`config.mk`:
```
export PLATFORM = asap7
export DESIGN_NAME = aux_input_conditioner
export DESIGN_NICKNAME = d
export VERILOG_FILES = /design/src/rtl/aux_input_conditioner_pkg.sv /design/src/rtl/aux_sync_chain.sv /design/src/rtl/aux_input_conditioner.sv
export SDC_FILE = /design/constraint.sdc
export NUM_CORES = 1
export LEC_CHECK = 0
export ABC_AREA = 0
export BUFFER_PORTS_ARGS = -buffer_cell BUFx2_ASAP7_75t_R
export CELL_PAD_IN_SITES_DETAIL_PLACEMENT = 0
export CELL_PAD_IN_SITES_GLOBAL_PLACEMENT = 1
export CORE_UTILIZATION = 49
export CORNER = WC
export CTS_CLUSTER_DIAMETER = 50
export DETAILED_ROUTE_END_ITERATION = 10
export GPL_TIMING_DRIVEN = 0
export PLACE_DENSITY = 0.86
export SETUP_SLACK_MARGIN = 15.0
export SLEW_MARGIN = 5
export SYNTH_ARGS = -nofsm -noshare
export SYNTH_HDL_FRONTEND = slang
export SYNTH_SLANG_ARGS = --single-unit
```
`constraint.sdc`:
```
# times in ps, capacitances in fF
create_clock -name clk -period 765 [get_ports clk]
set_clock_uncertainty 10 [all_clocks]
set_input_delay 76.5 -clock clk [delete_from_list [all_inputs] [get_ports clk]]
set_output_delay 76.5 -clock clk [all_outputs]
set_load 0.5 [all_outputs]
```
`src/rtl/aux_input_conditioner_pkg.sv`:
```
// Shared encodings and clock-rate helpers for the board-input conditioner.
package aux_input_conditioner_pkg;

  localparam int unsigned CLK_KHZ = 100_000;

  localparam logic [1:0] RES_IDLE        = 2'd0;
  localparam logic [1:0] RES_PRESS_CHK   = 2'd1;
  localparam logic [1:0] RES_PRESSED     = 2'd2;
  localparam logic [1:0] RES_RELEASE_CHK = 2'd3;

  localparam logic [0:0] SW_IDLE = 1'b0;
  localparam logic [0:0] SW_CHK  = 1'b1;

  // Number of core-clock cycles in the given number of milliseconds.
  function automatic int debounce_cycles(input int ms);
    return int'(CLK_KHZ) * ms;
  endfunction

endpackage

```
`src/rtl/aux_sync_chain.sv`:
```
// Multi-flop synchroniser for a bus of independent asynchronous levels.
module aux_sync_chain #(
  parameter int Width  = 1,
  parameter int Stages = 2
) (
  input  logic             clk,
  input  logic             rst,
  input  logic [Width-1:0] din,
  output logic [Width-1:0] dout
);

  logic [Width-1:0] chain_q [Stages];
  logic [Width-1:0] chain_d [Stages];

  always_comb begin
    chain_d[0] = din;
    for (int i = 1; i < Stages; i++) chain_d[i] = chain_q[i-1];
  end

  always_ff @(posedge clk) begin
    if (rst) begin
      for (int i = 0; i < Stages; i++) chain_q[i] <= '0;
    end else begin
      for (int i = 0; i < Stages; i++) chain_q[i] <= chain_d[i];
    end
  end

  assign dout = chain_q[Stages-1];

endmodule

```
`src/rtl/aux_input_conditioner.sv`:
```
// Synchronises and debounces the slide switches and the resume button.
module aux_input_conditioner
  import aux_input_conditioner_pkg::*;
#(
  parameter int SwtWidth    = 16,
  parameter int SyncStages  = 2,
  parameter int DebounceCnt = debounce_cycles(10)
) (
  input  logic                clk,
  input  logic                rst,
  input  logic [SwtWidth-1:0] swt_raw,
  input  logic                resume_raw,
  output logic [SwtWidth-1:0] swt,
  output logic                swt_changed,
  output logic                resume_held,
  output logic                resume_pulse
);

  localparam int CW = $clog2(DebounceCnt + 1);
  localparam logic [CW-1:0] CNT_LAST = CW'(DebounceCnt - 1);
  localparam logic [CW-1:0] CNT_ONE  = CW'(1);

  logic [SwtWidth-1:0] swt_s;
  logic                res_s;

  aux_sync_chain #(.Width(SwtWidth), .Stages(SyncStages)) u_swt_sync (
    .clk(clk), .rst(rst), .din(swt_raw), .dout(swt_s)
  );

  aux_sync_chain #(.Width(1), .Stages(SyncStages)) u_res_sync (
    .clk(clk), .rst(rst), .din(resume_raw), .dout(res_s)
  );

  logic [0:0]          sw_state_q, sw_state_d;
  logic [SwtWidth-1:0] sw_cand_q, sw_cand_d;
  logic [CW-1:0]       sw_cnt_q, sw_cnt_d;
  logic [SwtWidth-1:0] swt_q, swt_d;
  logic                swt_changed_q, swt_changed_d;

  // Whole bus is one value: any new pattern restarts the stability count.
  always_comb begin
    sw_state_d    = sw_state_q;
    sw_cand_d     = sw_cand_q;
    sw_cnt_d      = sw_cnt_q;
    swt_d         = swt_q;
    swt_changed_d = 1'b0;
    case (sw_state_q)
      SW_IDLE: begin
        if (swt_s != swt_q) begin
          sw_cand_d  = swt_s;
          sw_cnt_d   = '0;
          sw_state_d = SW_CHK;
        end
      end
      default: begin
        if (swt_s == sw_cand_q) begin
          if (sw_cnt_q == CNT_LAST) begin
            swt_d         = sw_cand_q;
            swt_changed_d = 1'b1;
            sw_state_d    = SW_IDLE;
          end else begin
            sw_cnt_d = sw_cnt_q + CNT_ONE;
          end
        end else if (swt_s != swt_q) begin
          sw_cand_d = swt_s;
          sw_cnt_d  = '0;
        end else begin
          sw_state_d = SW_IDLE;
        end
      end
    endcase
  end

  logic [1:0]    res_state_q, res_state_d;
  logic [CW-1:0] res_cnt_q, res_cnt_d;
  logic          resume_held_q, resume_held_d;
  logic          resume_pulse_q, resume_pulse_d;

  always_comb begin
    res_state_d    = res_state_q;
    res_cnt_d      = res_cnt_q;
    resume_held_d  = resume_held_q;
    resume_pulse_d = 1'b0;
    case (res_state_q)
      RES_IDLE: begin
        if (res_s) begin
          res_cnt_d   = '0;
          res_state_d = RES_PRESS_CHK;
        end
      end
      RES_PRESS_CHK: begin
        if (!res_s) begin
          res_state_d = RES_IDLE;
        end else if (res_cnt_q == CNT_LAST) begin
          res_state_d    = RES_PRESSED;
          resume_held_d  = 1'b1;
          resume_pulse_d = 1'b1;
        end else begin
          res_cnt_d = res_cnt_q + CNT_ONE;
        end
      end
      RES_PRESSED: begin
        if (!res_s) begin
          res_cnt_d   = '0;
          res_state_d = RES_RELEASE_CHK;
        end
      end
      default: begin
        // A bounce during release returns to PRESSED without re-pulsing.
        if (res_s) begin
          res_state_d = RES_PRESSED;
        end else if (res_cnt_q == CNT_LAST) begin
          res_state_d   = RES_IDLE;
          resume_held_d = 1'b0;
        end else begin
          res_cnt_d = res_cnt_q + CNT_ONE;
        end
      end
    endcase
  end

  always_ff @(posedge clk) begin
    if (rst) begin
      sw_state_q     <= SW_IDLE;
      sw_cand_q      <= '0;
      sw_cnt_q       <= '0;
      swt_q          <= '0;
      swt_changed_q  <= 1'b0;
      res_state_q    <= RES_IDLE;
      res_cnt_q      <= '0;
      resume_held_q  <= 1'b0;
      resume_pulse_q <= 1'b0;
    end else begin
      sw_state_q     <= sw_state_d;
      sw_cand_q      <= sw_cand_d;
      sw_cnt_q       <= sw_cnt_d;
      swt_q          <= swt_d;
      swt_changed_q  <= swt_changed_d;
      res_state_q    <= res_state_d;
      res_cnt_q      <= res_cnt_d;
      resume_held_q  <= resume_held_d;
      resume_pulse_q <= resume_pulse_d;
    end
  end

  assign swt          = swt_q;
  assign swt_changed  = swt_changed_q;
  assign resume_held  = resume_held_q;
  assign resume_pulse = resume_pulse_q;

endmodule

```
`asap7_excerpts/config.mk`:
```
# Some lines of asap7/config.mk
# A value set with ?= is a default, which the design's own settings replace.
export DONT_USE_CELLS          = *x1p*_ASAP7* *xp*_ASAP7*
export DONT_USE_CELLS          += SDF* ICG*
export PLACE_DENSITY ?= 0.60
export MIN_ROUTING_LAYER       ?= M2
export MIN_CLK_ROUTING_LAYER   ?= M4
export MAX_ROUTING_LAYER       ?= M7
```
`asap7_excerpts/tech.lef`:
```
# Some lines of asap7/lef/asap7_tech_1x_201209.lef
LAYER M1
  TYPE ROUTING ;
  DIRECTION VERTICAL ;
  PITCH 0.036 ;
  WIDTH 0.018 ;
END M1
LAYER M2
  TYPE ROUTING ;
  DIRECTION HORIZONTAL ;
  WIDTH 0.018 ;
  PITCH 0.045 0.036 ;
END M2
LAYER M3
  TYPE ROUTING ;
  DIRECTION VERTICAL ;
  PITCH 0.036 ;
  WIDTH 0.018 ;
END M3
LAYER M4
  TYPE ROUTING ;
  DIRECTION HORIZONTAL ;
  PITCH 0.048 ;
  WIDTH 0.024 ;
END M4
LAYER M5
  TYPE ROUTING ;
  DIRECTION VERTICAL ;
  PITCH 0.048 ;
  WIDTH 0.024 ;
END M5
LAYER M6
  TYPE ROUTING ;
  DIRECTION HORIZONTAL ;
  PITCH 0.064 ;
  WIDTH 0.032 ;
END M6
LAYER M7
  TYPE ROUTING ;
  DIRECTION VERTICAL ;
  PITCH 0.064 ;
  WIDTH 0.032 ;
  TYPE ROUTING ;
  DIRECTION VERTICAL ;
END M7
# Some lines of asap7/lef/asap7sc7p5t_28_R_1x_220121a.lef
SITE asap7sc7p5t
  CLASS CORE ;
  SIZE 0.054 BY 0.270 ;
END asap7sc7p5t
```
`asap7_excerpts/setRC.tcl`:
```
# Some lines of asap7/setRC.tcl
# kohm/um and fF/um, for estimates until the routed wires are extracted.
set_layer_rc -layer M2 -resistance 4.62311E-02 -capacitance 1.84542E-01
set_layer_rc -layer M3 -resistance 3.63251E-02 -capacitance 1.53955E-01
set_layer_rc -layer M4 -resistance 2.03083E-02 -capacitance 1.89434E-01
set_layer_rc -layer M5 -resistance 1.93005E-02 -capacitance 1.71593E-01
set_layer_rc -layer M6 -resistance 1.18619E-02 -capacitance 1.76146E-01
set_layer_rc -layer M7 -resistance 1.25311E-02 -capacitance 1.47030E-01
set_wire_rc -signal -resistance 3.23151E-02 -capacitance 1.73323E-01
set_wire_rc -clock -resistance 5.13971E-02 -capacitance 1.44549E-01
```
`asap7_excerpts/cells.lib`:
```
/* Excerpt of the cell library that the flow read, with its values unchanged. It holds, for a
   selection of cell families, the type with the most instances after synthesis of run 1. It also
   covers part of the worst setup path after layout of run 1. Delay tables are given for some arcs
   of that path, cut to the rows and columns near its slews and loads. Where several tables fit an
   arc's edges, the slowest sets its delay; tables that set no delay on this path are left out.
   Further tables are examples, with their first few index points only. All files have the units and
   conditions of the first. Everything else is left out. */
/* asap7/lib/NLDM/asap7sc7p5t_AO_RVT_SS_nldm_211120.lib.gz */
library (asap7sc7p5t_AO_RVT_SS_nldm_211120) {
  delay_model : table_lookup;
  capacitive_load_unit (1,ff);
  leakage_power_unit : "1pW";
  time_unit : "1ps";
  voltage_unit : "1V";
  input_threshold_pct_fall : 50;
  input_threshold_pct_rise : 50;
  nom_temperature : 100;
  nom_voltage : 0.63;
  output_threshold_pct_fall : 50;
  output_threshold_pct_rise : 50;
  slew_lower_threshold_pct_fall : 10;
  slew_lower_threshold_pct_rise : 10;
  slew_upper_threshold_pct_fall : 90;
  slew_upper_threshold_pct_rise : 90;
  operating_conditions (PVT_0P63V_100C) {
    process : 1;
    temperature : 100;
    voltage : 0.63;
  }
  lu_table_template (delay_template_7x7_x1) {
    variable_1 : input_net_transition;
    variable_2 : total_output_net_capacitance;
  }
  cell (AOI21x1_ASAP7_75t_R) {
    area : 0.11664;
    pin (Y) {
      direction : output;
      function : "(!A1 * !B) + (!A2 * !B)";
      timing () {
        related_pin : "A2";
        timing_sense : negative_unate;
        timing_type : combinational;
        cell_fall (delay_template_7x7_x1) {
          index_1 ("20, 40, 80, 160");
          index_2 ("5.76, 11.52");
          values ( \
            "37.0325, 62.1217", \
            "42.3561, 67.3066", \
            "52.5828, 78.2096", \
            "68.5591, 98.1396" \
          );
        }
      }
    }
    pin (A1) {
      direction : input;
      capacitance : 1.02945;
      rise_capacitance : 1.02081;
      fall_capacitance : 1.02945;
    }
    pin (A2) {
      direction : input;
      capacitance : 0.885352;
      rise_capacitance : 0.885352;
      fall_capacitance : 0.883103;
    }
    pin (B) {
      direction : input;
      capacitance : 1.06635;
      rise_capacitance : 1.06635;
      fall_capacitance : 1.06424;
    }
  }
}
/* asap7/lib/NLDM/asap7sc7p5t_INVBUF_RVT_SS_nldm_220122.lib.gz */
library (asap7sc7p5t_INVBUF_RVT_SS_nldm_211120) {
  cell (BUFx2_ASAP7_75t_R) {
    area : 0.0729;
    leakage_power () {
      value : 1885.9;
    }
    pin (Y) {
      direction : output;
      function : "A";
    }
    pin (A) {
      direction : input;
      capacitance : 0.5065;
      rise_capacitance : 0.5065;
      fall_capacitance : 0.506375;
    }
  }
  cell (INVx1_ASAP7_75t_R) {
    area : 0.04374;
    leakage_power () {
      value : 707.158;
    }
    pin (Y) {
      direction : output;
      function : "!A";
    }
    pin (A) {
      direction : input;
      capacitance : 0.578766;
      rise_capacitance : 0.578766;
      fall_capacitance : 0.578112;
    }
  }
}
/* asap7/lib/NLDM/asap7sc7p5t_OA_RVT_SS_nldm_211120.lib.gz */
library (asap7sc7p5t_OA_RVT_SS_nldm_211120) {
  lu_table_template (delay_template_7x7_x1) {
    variable_1 : input_net_transition;
    variable_2 : total_output_net_capacitance;
  }
  power_lut_template (power_template_7x7_x1) {
    variable_1 : input_transition_time;
    variable_2 : total_output_net_capacitance;
  }
  cell (OA211x2_ASAP7_75t_R) {
    area : 0.11664;
    leakage_power () {
      value : 2244.72;
    }
    pin (Y) {
      direction : output;
      function : "(A1 * B * C) + (A2 * B * C)";
      timing () {
        related_pin : "B";
        timing_sense : positive_unate;
        timing_type : combinational;
        when : "(A1 * !A2 * C)";
        cell_rise (delay_template_7x7_x1) {
          index_1 ("10, 20, 40");
          index_2 ("1.44, 2.88, 5.76");
          values ( \
            "40.259, 46.7814, 57.7156", \
            "42.9015, 49.4173, 60.3467", \
            "48.0849, 54.5806, 65.5004" \
          );
        }
      }
      internal_power () {
        related_pin : "C";
        when : "(!A1 * A2 * B)";
        rise_power (power_template_7x7_x1) {
          index_1 ("5, 10");
          index_2 ("1.44, 2.88");
          values ( \
            "0.144204, 0.147983", \
            "0.143526, 0.147316" \
          );
        }
      }
    }
    pin (A1) {
      direction : input;
      capacitance : 0.452518;
      rise_capacitance : 0.450054;
      fall_capacitance : 0.452518;
    }
    pin (A2) {
      direction : input;
      capacitance : 0.481403;
      rise_capacitance : 0.481403;
      fall_capacitance : 0.480953;
    }
    pin (B) {
      direction : input;
      capacitance : 0.364942;
      rise_capacitance : 0.364942;
      fall_capacitance : 0.359935;
    }
    pin (C) {
      direction : input;
      capacitance : 0.375156;
      rise_capacitance : 0.375156;
      fall_capacitance : 0.368269;
    }
  }
}
/* asap7/lib/NLDM/asap7sc7p5t_SEQ_RVT_SS_nldm_220123.lib */
library (asap7sc7p5t_SEQ_RVT_SS_nldm_220123) {
  lu_table_template (delay_template_7x7) {
    variable_1 : input_net_transition;
    variable_2 : total_output_net_capacitance;
  }
  power_lut_template (passive_power_template_7x1) {
    variable_1 : input_transition_time;
  }
  cell (DFFHQNx1_ASAP7_75t_R) {
    area : 0.2916;
    leakage_power () {
      value : 3148.24;
    }
    pin (QN) {
      direction : output;
      function : "IQN";
      timing () {
        related_pin : "CLK";
        timing_sense : non_unate;
        timing_type : rising_edge;
        cell_fall (delay_template_7x7) {
          index_1 ("40, 80");
          index_2 ("2.88, 5.76, 11.52");
          values ( \
            "102.591, 121.647, 152.842", \
            "113.216, 132.27, 163.476" \
          );
        }
      }
    }
    pin (CLK) {
      direction : input;
      capacitance : 0.446638;
      rise_capacitance : 0.446567;
      fall_capacitance : 0.446638;
      internal_power () {
        when : "(!D * !QN)";
        fall_power (passive_power_template_7x1) {
          index_1 ("5, 10");
          values ( \
            "0.451302, 0.449199" \
          );
        }
      }
    }
    pin (D) {
      direction : input;
      capacitance : 0.524726;
      rise_capacitance : 0.524726;
      fall_capacitance : 0.518657;
    }
    ff (IQN,IQNN) {
      clocked_on : "CLK";
      next_state : "!D";
    }
  }
}
/* asap7/lib/NLDM/asap7sc7p5t_SIMPLE_RVT_SS_nldm_211120.lib.gz */
library (asap7sc7p5t_SIMPLE_RVT_SS_nldm_211120) {
  lu_table_template (delay_template_7x7_x1) {
    variable_1 : input_net_transition;
    variable_2 : total_output_net_capacitance;
  }
  cell (AND2x2_ASAP7_75t_R) {
    area : 0.08748;
    pin (Y) {
      direction : output;
      function : "(A * B)";
      timing () {
        related_pin : "A";
        timing_sense : positive_unate;
        timing_type : combinational;
        cell_rise (delay_template_7x7_x1) {
          index_1 ("20, 40");
          index_2 ("5.76, 11.52");
          values ( \
            "48.0519, 66.9258", \
            "52.8431, 71.8235" \
          );
        }
      }
    }
    pin (A) {
      direction : input;
      capacitance : 0.447496;
      rise_capacitance : 0.447496;
      fall_capacitance : 0.437154;
    }
    pin (B) {
      direction : input;
      capacitance : 0.490388;
      rise_capacitance : 0.489888;
      fall_capacitance : 0.490388;
    }
  }
  cell (NAND2x1_ASAP7_75t_R) {
    area : 0.08748;
    leakage_power () {
      value : 1019.9;
    }
    pin (Y) {
      direction : output;
      function : "(!A) + (!B)";
      timing () {
        related_pin : "B";
        timing_sense : negative_unate;
        timing_type : combinational;
        cell_rise (delay_template_7x7_x1) {
          index_1 ("40, 80");
          index_2 ("0.72, 1.44");
          values ( \
            "23.1055, 29.3877", \
            "30.7731, 39.3122" \
          );
        }
      }
    }
    pin (A) {
      direction : input;
      capacitance : 0.924899;
      rise_capacitance : 0.924899;
      fall_capacitance : 0.89242;
    }
    pin (B) {
      direction : input;
      capacitance : 0.924444;
      rise_capacitance : 0.924352;
      fall_capacitance : 0.924444;
    }
  }
  cell (XNOR2x2_ASAP7_75t_R) {
    area : 0.16038;
    pin (Y) {
      direction : output;
      function : "(A * B) + (!A * !B)";
      timing () {
        related_pin : "A";
        timing_sense : negative_unate;
        timing_type : combinational;
        when : "!B";
        cell_rise (delay_template_7x7_x1) {
          index_1 ("40, 80");
          index_2 ("1.44, 2.88, 5.76");
          values ( \
            "51.9142, 57.16, 66.8156", \
            "58.4976, 63.6819, 73.3939" \
          );
        }
      }
    }
    pin (A) {
      direction : input;
      capacitance : 0.902191;
      rise_capacitance : 0.901377;
      fall_capacitance : 0.902191;
    }
    pin (B) {
      direction : input;
      capacitance : 0.858791;
      rise_capacitance : 0.858791;
      fall_capacitance : 0.773648;
    }
  }
}
```
The excerpt's cells in the synthesized netlist of run 1 --
Instances and area:
- DFFHQNx1 | number 112, total area 32.659 µm²
- INVx1 | number 62, total area 2.712 µm²
- BUFx2 | number 54, total area 3.937 µm²
- NAND2x1 | number 46, total area 4.024 µm²
- OA211x2 | number 41, total area 4.782 µm²
- AND2x2 | number 31, total area 2.712 µm²
- XNOR2x2 | number 28, total area 4.491 µm²
- AOI21x1 | number 10, total area 1.166 µm²
- types not in the excerpt (22) | number 187, total area 19.304 µm²
- all cells | number 571, total area 75.787 µm²

Slew, load and delay along the final worst setup path of run 1 --
Extracted parasitics: loads include the wires, and delays are computed at the effective capacitance, not at the whole load.
Launch: path kind reg-to-reg, clock arrival at the launching flip-flop 102.8 ps
Arcs:
- DFFHQNx1 | timing arc CLK -> QN, edges rise -> fall, wire delay to the input 0.0 ps, slew at the input 55.1 ps, output load 3.49 fF, cell delay 110.5 ps, output arrival 213.3 ps
- XNOR2x2 | timing arc A -> Y, edges fall -> rise, wire delay to the input 0.3 ps, slew at the input 61.8 ps, output load 0.71 fF, cell delay 52.8 ps, output arrival 266.4 ps
- AND4x1 | timing arc D -> Y, edges rise -> rise, wire delay to the input 0.1 ps, slew at the input 15.8 ps, output load 1.33 fF, cell delay 51.1 ps, output arrival 317.6 ps
- AND4x1 | timing arc D -> Y, edges rise -> rise, wire delay to the input 0.2 ps, slew at the input 31.4 ps, output load 1.80 fF, cell delay 57.5 ps, output arrival 375.3 ps
- AND2x2 | timing arc A -> Y, edges rise -> rise, wire delay to the input 0.3 ps, slew at the input 38.3 ps, output load 6.55 fF, cell delay 54.8 ps, output arrival 430.3 ps
- AOI21x1 | timing arc A2 -> Y, edges rise -> fall, wire delay to the input 0.2 ps, slew at the input 55.4 ps, output load 9.12 fF, cell delay 60.2 ps, output arrival 490.7 ps
- BUFx2 | timing arc A -> Y, edges fall -> fall, wire delay to the input 1.5 ps, slew at the input 113.4 ps, output load 11.09 fF, cell delay 83.4 ps, output arrival 575.6 ps
- NAND2x1 | timing arc B -> Y, edges fall -> rise, wire delay to the input 1.6 ps, slew at the input 67.8 ps, output load 0.60 fF, cell delay 27.2 ps, output arrival 604.3 ps
- OA211x2 | timing arc B -> Y, edges rise -> rise, wire delay to the input 0.1 ps, slew at the input 35.7 ps, output load 0.64 fF, cell delay 43.3 ps, output arrival 647.7 ps
- BUFx2 | timing arc A -> Y, edges rise -> rise, wire delay to the input 0.1 ps, slew at the input 17.6 ps, output load 0.57 fF, cell delay 25.8 ps, output arrival 673.6 ps
End of the path: arrival time 673.6 ps, data required time 837.9 ps, path slack 164.2 ps

==> results of run 1 <==
[kinds of logic after synthesis]
kind of cell | Yosys count | synth area share
AOI/OAI and AO/OA | 96 | 0.149
buffers and inverters | 120 | 0.0920
and+or+nand+nor | 207 | 0.251
xor gates and xnor gates | 36 | 0.0764
DFF | 112 | 0.431
[placed cells by master (no fill, tap or decap), drive strengths merged, types with 8 or more instances in the layout]
| cell | count |
|---|---|
| DFFHQN | 112 |
| AND3 | 22 |
| AOI211 | 8 |
| AO21 | 9 |
| NOR2 | 33 |
| OA211 | 41 |
| AND4 | 19 |
| OAI21 | 8 |
| OA21 | 15 |
| XNOR2 | 29 |
| AND2 | 31 |
| OR3 | 26 |
| OR4 | 12 |
| BUF | 129 |
| AOI21 | 10 |
| NAND2 | 46 |
| INV | 64 |
[final timing paths]
kind	depth (start not counted)	to
setup / recovery	9	sw_cand_q[7]
hold reg to reg	1	u_swt_sync.chain_q[0][27]
hold / removal	3	u_swt_sync.chain_q[0][0]
setup reg to reg	9	sw_cand_q[7]
[registers in the layout (all words and copies together) (netlist names)]
register / flops
sw_cnt_q: 20
resume_pulse: 1
swt: 16
sw_state_q: 1
resume_held: 1
sw_cand_q: 16
swt_changed: 1
u_res_sync.chain_q: 2
res_state_q: 2
u_swt_sync.chain_q: 32
res_cnt_q: 20
[cell usage after synthesis]
| cell type | instances | area share |
|---|---|---|
| DFFHQNx1 | 112 | 0.43 |
| INVx1 | 62 | 0.036 |
| BUFx2 | 54 | 0.052 |
| NAND2x1 | 46 | 0.053 |
| OA211x2 | 41 | 0.063 |
| NOR2x1 | 33 | 0.038 |
| AND2x2 | 31 | 0.036 |
| XNOR2x2 | 28 | 0.059 |
| OR3x1 | 26 | 0.030 |
| AND3x1 | 21 | 0.024 |
| AND4x1 | 18 | 0.024 |
| OA21x2 | 15 | 0.020 |
| OR4x1 | 12 | 0.016 |
| AOI21x1 | 10 | 0.015 |
| AO21x1 | 9 | 0.010 |
| AOI211x1 | 8 | 0.018 |
| OAI21x1 | 8 | 0.012 |
| OR2x2 | 7 | 0.0081 |
| XOR2x2 | 7 | 0.015 |
| AND5x1 | 5 | 0.0077 |
| BUFx3 | 3 | 0.0035 |
| NOR3x1 | 3 | 0.0063 |
| OR5x1 | 3 | 0.0046 |
| AOI22x1 | 2 | 0.0038 |
| OAI22x1 | 2 | 0.0038 |
| AND3x2 | 1 | 0.0013 |
| AND4x2 | 1 | 0.0015 |
| AO221x1 | 1 | 0.0019 |
| INVx2 | 1 | 0.00077 |
| XNOR2x1 | 1 | 0.0023 |
[worst max-delay path, cell delays in order, from the launching register on]
cell and delay [ps]:
DFFHQNx1 111, XNOR2x2 53, AND4x1 51, AND4x1 57, AND2x2 55, AOI21x1 60, BUFx2 83, NAND2x1 27
OA211x2 43, BUFx2 26
[metal layers]
layer,part of all wire,track usage,wire (µm)
M4,0.059,0.0234,77
M6,0,0,0
M7,0,0,0
M3,0.49,0.158,641
M5,0.025,0.0236,33
M2,0.43,0.183,562
[area by class of cell]
class	instances	area share
Tap cell	90	0.0305
Multi-Input combinational cell	339	0.420
Inverter	63	0.0322
Clock buffer	10	0.0158
Sequential cell	112	0.380
Timing Repair Buffer	62	0.0525
Clock inverter	6	0.0205
Buffer	57	0.0488
[power groups by stage]
stage          Sequential (mW)  Clock [mW]  Combinational [mW]
3_5_place_dp             0.149           0              0.0262
6_report                 0.143      0.0875              0.0280
4_1_cts                  0.143      0.0890              0.0274
5_1_grt                  0.144      0.0923              0.0294
2_1_floorplan            0.149           0              0.0221
3_3_place_gp             0.149           0              0.0260
==> impl_results.md, run 1 <==
- Status: complete, no violations
- Remaining DRCs: 0
- Chip width: around 14 µm
- P&R area growth vs syn: 13.5%
- Routed len/inst: 1.78 µm
- F_max: between 1500 and 2000 MHz
- Switching component of the power: ~0.070 mW
- Clk Latency, worst-skew pair: approximately 100 ps
- Via count: around 5000
- TritonCTS Sinks: about 110
- Routed WL: between 1000 and 1500 µm
- Initial DRC Count: 92
- FP Rows: between 40 and 50
- Synth warn: 1
- # port buffers: 36
- Placed Area: 81.0 µm²
- Pre-CTS setup slack: 181 ps
- Critical path origin: u_swt_sync.chain_q[0][16]
- # fillers: 770
- Root Driver: BUFx4
- Net Sw Frac: 0.271
- DRT Pass-1 Iters: 4
- Worst hold slack: a little over 10 ps
- Final Slew Violations: 0
- Yosys cell types: 30
- Post-route cell area: between 80 and 90 µm²
- Dpl cells: approximately 700
- Reg area: ~33 µm²
- Num CTS Buffers: 9
- Clock buffer depth: 2
- Crit path required time: 838 ps
- DIE HEIGHT: around 14 µm
- Leak: 1100 nW
- Setup bufs post-CTS: 0
- Multi-input logic area: between 30 and 40 µm²
- Setup WS post-layout: 164 ps
- Number of global-route vias before repair: 4726
- Max-Cap Viols: 0
- CP endpoint kind: register
- P_int: roughly 0.19 mW
- Power Total: between 0.2 and 0.3 mW
- Top Ports: 38
- CP Launch Type: register
- CP Max Fanout: 10
- Hold_buf cts: 17
- Core Area: 150 µm²
- Tcrit/Tclk final: 0.785
- Tmin final: around 600 ps
- Setup TNS Final: 0 ps
- Synth Register Bits: 112
- Nets: about 660
- Diode count: 0
- Power Density: around 3000 mW/mm²
- Pin count of the biggest net entering global routing: 23
- Final HPWL DP: around 950 µm
- Sequential power share: 0.554
- Kind of critical path: register to register
- Antenna Nets Post-Route: 0
- Clk pwr share: 0.338
- Cells after Synth: between 500 and 600
- Starting Density: 0.504
- RR Startpoint: u_swt_sync.chain_q[0][16]
- CTS tree: built
- Die area: 208 µm²
- Synthesized net count: 590
- Resized cells post-CTS: 0
- First-pass GRT wire length: approximately 2200 µm
- Final setup viols: 0
- Final GP Congestion: approximately 0.53
- Share of cells above drive strength 1: 0.411
- Slew Limit Headroom: 0.539
- Final Instance Count excl. Fillers: ~740
- Post-synthesis cell area: roughly 76 µm²
- H-tree Lvls: 3
- Combinational share of power: 0.108
- Final Hold Fails: 0
- Final core occ: 0.573
- Reg clk slew, reported paths: ~55 ps
- Part of the Yosys area used for sequential elements: 0.431
- Aggregate global routing overflow: 0
- Worst min path class: input port to register
- RSZ-0062 raised after global routing: false
- Mapped Avg Cell Area: 0.133 µm²
- Internal reg-to-reg setup slack: ~160 ps
- Slew @ Worst Pin: about 150 ps
- Peak VDD IR: roughly 1.7 mV
- Critical Path AT: between 600 and 700 ps
- Vias per cell: roughly 6.7
- Total global-route track usage: 0.0795
- Min-delay src: swt_raw[0]
Power figures use the tool's default switching activity.
==> run 2: changes to the inputs <==
clock period = 600 ps   (was 765 ps; I/O delays follow)
==> run 2 against run 1 <==
Effect of this change:
- wire length rose by 1.6%
- largest cell class unchanged
- total power rose by 28%
- sequential power rose by 28%
- via count rose by 1.9%
- combinational power rose by 34%
- count of clock-buffer cells in the layout did not move
- sequential share of layout area fell by 0.90 points
- critical path type unchanged
- hold slack improved by 8.4 ps
- setup slack got worse by 130 ps
- critical endpoint is now res_cnt_q[18]
==> impl_results.md, run 2 (synthesized netlist as in run 1, its figures left out) <==
- Status: complete, no violations
- Reg area: approximately 33 µm²
- Setup WS post-layout: 29.7 ps
- CP Launch Type: register
- Aggregate global routing overflow: 0
- Multi-input logic area: roughly 36 µm²
- Slowest cell on the critical path: DFFHQNx1
- CP max stage delay: between 100 and 150 ps
- Pin count of the biggest net entering global routing: 23
- Biggest regs: u_swt_sync.chain_q (32), res_cnt_q (20), sw_cnt_q (20)
- Internal reg-to-reg setup slack: 30 ps
- First-pass GRT wire length: 2210 µm
- CTS tree: built
- Vias per cell: about 6.6
- Kind of critical path: register to register
- Num CTS Buffers: 9
- Number of flip-flops in the largest register: 32
- Share of cells above drive strength 1: 0.434
- Core Area: between 150 and 200 µm²
- CP endpoint kind: register
- Most common cell after layout, fill and taps aside: BUFx2
- F_max: 1750 MHz
- Root Driver: BUFx4
- DRT Pass-1 Iters: 3
- FP Rows: 45
- RR Startpoint: res_cnt_q[1]
- # fillers: around 770
- Crit path required time: just under 700 ps
- RSZ-0062 raised after global routing: false
- Worst path cell trace: OR3x1 -> OR5x1 -> OR4x1 -> OR3x1 -> OR3x1 -> XNOR2x2 -> AND2x2
- M3 routed WL: around 660 µm
- Routed len/inst: 1.75 µm
- Nets: roughly 700
- Diode count: 0
- Final Hold Fails: 0
- Chip width: 14.4 µm
- Clk Latency, worst-skew pair: between 100 and 150 ps
- P&R area growth vs syn: 16.3%
- Power Total: about 0.33 mW
- Slew @ Worst Pin: 116 ps
- Reg clk slew, reported paths: about 57 ps
- WL M2: 559 µm
- Starting Density: 0.504
- Routed WL: roughly 1300 µm
- Leak: about 1100 nW
- Top Ports: 38
- Slew Limit Headroom: 0.637
- Final setup viols: 0
- # port buffers: 36
- Antenna Nets Post-Route: 0
- Power Density: between 3000 and 4000 mW/mm²
- M4 wire length: approximately 84 µm
- Number of global-route vias before repair: 4849
- Worst min path class: input port to register
- Hold path depth: 4
- Peak VDD IR: roughly 2.2 mV
- Hold endpoint: u_swt_sync.chain_q[0][5]
- H-tree Lvls: 3
- Tcrit/Tclk final: 0.950
- Clock buffer depth: 2
- FF-to-FF path depth: 7
- Min-delay src: swt_raw[5]
- Critical Path AT: roughly 640 ps
- Most flop-heavy register: u_swt_sync.chain_q
- Setup TNS Final: 0 ps
- DR top layer: M5
- Remaining DRCs: 0
- TritonCTS Sinks: approximately 110
- Most frequent cells in the layout: 139 x BUFx2, 112 x DFFHQNx1, 62 x INVx1
- Final Slew Violations: 0
- Tmin final: ~570 ps
- Die area: ~210 µm²
- Max-Cap Viols: 0
- Initial DRC Count: 114
- CP Max Fanout: 5
- Pre-CTS setup slack: 16.4 ps
- DIE HEIGHT: 14.4 µm
- Via count: 5030
- Worst R2R End: res_cnt_q[18]
- Final GP Congestion: between 0.5 and 0.6
- Total global-route track usage: 0.0810
- Final HPWL DP: 954 µm
- Crit path top cell by count: OR3x1
run 2: area by class of cell:
| cell class | instances | area share |
|---|---|---|
| Multi-Input combinational cell | 339 | 0.411 |
| Sequential cell | 112 | 0.371 |
| Timing Repair Buffer | 88 | 0.0728 |
| Buffer | 57 | 0.0491 |
| Inverter | 63 | 0.0314 |
| Tap cell | 90 | 0.0298 |
| Clock inverter | 6 | 0.0200 |
| Clock buffer | 10 | 0.0154 |
run 2: power by group:
group / switching, mW / total [mW] / internal [mW] / leakage [nW]
clock: 0.0690 / 0.112 / 0.0431 / 41.2
combinational: 0.0172 / 0.0375 / 0.0195 / 810
sequential: 0.00437 / 0.183 / 0.178 / 293
run 2: critical path: cells and delay by family (launching register included):
kind	cells	cell delay (ps)
xor gates and xnor gates	1	44
DFF	1	112
and+or+nand+nor	6	383
run 2: timing repair:
item | 4_1_cts | 5_1_grt
setup endpoints to repair | 18 | 35
gates cloned | 0 | 0
resized for setup | 4 | 3
endpoints found under the hold margin | 18 | 0
hold buffers | 35 | 0
pin swaps | 0 | 5
setup buffers | 1 | 16
run 2: worst max path at each step:
stage / from / endpoint
after floorplan: sw_cnt_q[0] / sw_cnt_q[14]
after global placement: u_swt_sync.chain_q[0][16] / swt[11]
after detailed placement: u_swt_sync.chain_q[0][16] / sw_cand_q[7]
after CTS: u_swt_sync.chain_q[0][20] / swt[14]
after global routing: u_swt_sync.chain_q[0][20] / sw_cand_q[7]
final: res_cnt_q[1] / res_cnt_q[18]
run 2: per-layer routing:
layer / up-vias / GRT usage
M3: 184 / 0.163
M5: 0 / 0.0222
M2: 2736 / 0.186
M1: 2082 / -
M6: 0 / 0
M7: - / 0
M4: 28 / 0.0232
run 2: through the flow:
| stage | hold WS (ps) | cell area, µm² | cells | util |
|---|---|---|---|---|
| 5_1_grt | 9.03 | 88.1 | 765 | 0.587 |
| 3_5_place_dp | 62.5 | 81.0 | 697 | 0.539 |
| 6_report | 18.5 | 88.1 | 765 | 0.587 |
| 4_1_cts | 13.8 | 86.9 | 749 | 0.578 |
| 3_3_place_gp | 61.8 | 81.0 | 697 | 0.539 |
| 2_1_floorplan | 59.6 | 75.8 | 571 | - |
==> run 3: changes to the inputs <==
--- a/config.mk
+++ b/config.mk
@@ -11,2 +11,3 @@
 export CELL_PAD_IN_SITES_GLOBAL_PLACEMENT = 1
+export CORE_MARGIN = 2
 export CORE_UTILIZATION = 49
--- a/constraint.sdc
+++ b/constraint.sdc
@@ -5,2 +5,2 @@
 set_output_delay 60 -clock clk [all_outputs]
-set_load 0.5 [all_outputs]
+set_load 10 [all_outputs]
==> run 3 against run 2 <==
Effect of this change:
- first-iteration DRC count decreased by 7.0%
- setup slack worse by 2.1 ps
- via count rose by 1.4%
- design area about the same
==> impl_results.md, run 3 (synthesized netlist as in run 1, its figures left out) <==
- Remaining DRCs: 0
- Final HPWL DP: 999 µm
- Share of cells above drive strength 1: 0.434
- Final GP Congestion: 0.556
- Die area: ~270 µm²
- Antenna Nets Post-Route: 0
- Power Density: 3670 mW/mm²
- DRT Pass-1 Iters: 4
- CP endpoint kind: register
- Peak VDD IR: roughly 1.7 mV
- Combinational share of power: 0.117
- # port buffers: 36
- CP Launch Type: register
- Most frequent cells in the layout: 139 x BUFx2, 112 x DFFHQNx1, 62 x INVx1
- Top Ports: 38
- Most flop-heavy register: u_swt_sync.chain_q
- FP Rows: 45
- Routed len/inst: approximately 1.8 µm
- Slew Limit Headroom: 0.651
- Diode count: 0
- Slew @ Worst Pin: between 100 and 150 ps
- Starting Density: 0.504
- Setup TNS Final: 0 ps
- Max-Cap Viols: 0
- First-pass GRT wire length: 2220 µm
- Aggregate global routing overflow: 0
- Chip width: around 16 µm
- M3 routed WL: slightly below 700 µm
- M4 wire length: 105 µm
- Reg clk slew, reported paths: roughly 57 ps
- Most common cell after layout, fill and taps aside: BUFx2
- F_max: approximately 1700 MHz
- Clock buffer depth: 2
- Nets: a little under 700
- Pin count of the biggest net entering global routing: 24
- Final Hold Fails: 0
- Net Sw Frac: 0.285
- Routed WL: approximately 1400 µm
- Tcrit/Tclk final: 0.954
- Clk Latency, worst-skew pair: around 100 ps
- TritonCTS Sinks: 112
- Tmin final: around 570 ps
- RSZ-0062 raised after global routing: false
- P_int: 0.230 mW
- Initial DRC Count: roughly 110
- Leak: 1130 nW
- # fillers: about 750
- H-tree Lvls: 3
- Placed Area: approximately 80 µm²
- Post-route cell area: roughly 88 µm²
- WL M2: ~570 µm
- Kind of critical path: register to register
- Power Total: between 0.3 and 0.4 mW
- Core Area: about 150 µm²
- Worst min path class: input port to register
- Num CTS Buffers: 9
- Crit path required time: approximately 670 ps
- Final setup viols: 0
- Final core occ: 0.586
- Status: complete, no violations
- Switching component of the power: approximately 0.09 mW
- P&R area growth vs syn: 16.2%
- Vias per cell: around 6.7
- Sequential power share: 0.566
- Number of flip-flops in the largest register: 32
- Final Slew Violations: 0
- Root Driver: BUFx4
- Biggest regs: u_swt_sync.chain_q (32), res_cnt_q (20), sw_cnt_q (20)
- Critical Path AT: 647 ps
- CP Max Fanout: 5
- DR top layer: M5
- Number of global-route vias before repair: 4669
- Via count: approximately 5000
- CTS tree: built
- Clk pwr share: 0.317
- DIE HEIGHT: between 15 and 20 µm
- Total global-route track usage: 0.0630
==> run 3: power by group through the flow <==
stage,Sequential (mW),Clock (mW),Combinational [mW]
after detailed placement,0.190,0,0.0333
after global placement,0.190,0,0.0330
after global routing,0.183,0.109,0.0398
final,0.183,0.102,0.0379
after CTS,0.183,0.103,0.0367
after floorplan,0.190,0,0.0280
==> run 3: critical path: stages (launching register included) <==
cell and delay [ps]:
DFFHQNx1 112, OR3x1 65, OR5x1 96, OR4x1 81, OR3x1 65, OR3x1 51, XNOR2x2 44, AND2x2 27
==> run 3: routing by layer <==
layer  up-vias  GRT usage
M1        2082          -
M2        2764      0.140
M3         225      0.129
M4          28     0.0249
M5           0     0.0111
M6           0          0
M7           -          0
==> run 3: layout make-up <==
type,instances,area (µm²),area share
buffer,57,4.30,0.0488
clock buffer,9,0.919,0.0104
clock inverter,7,2.23,0.0253
inverter,63,2.77,0.0315
multi-input combinational,339,36.2,0.411
sequential,112,32.7,0.371
tap,90,2.62,0.0298
timing repair buffer,88,6.42,0.0728
==> run 3: metrics by stage <==
step,worst slack (ps),hold slack (ps),instances
after floorplan,48.0,59.6,571
after global placement,16.9,61.8,697
after detailed placement,13.7,62.1,697
after CTS,14.1,13.9,751
after global routing,14.3,10.0,765
final,27.6,17.4,765
==> run 3: final timing paths <==
check	depth (start not counted)	from	endpoint	slack [ps]
setup / recovery	7	res_cnt_q[1]	res_cnt_q[18]	28
hold / removal	4	swt_raw[9]	u_swt_sync.chain_q[0][9]	17
setup reg to reg	7	res_cnt_q[1]	res_cnt_q[18]	28
hold reg to reg	1	u_swt_sync.chain_q[0][9]	u_swt_sync.chain_q[0][25]	54
==> run 3: what timing repair did <==
item                                   4_1_cts  5_1_grt
endpoints found under the hold margin       18        0
gates resized for setup                      3        2
hold buffers                                35        0
setup endpoints to repair                   26       33
pin swaps                                    0        3
setup buffers                                3       14
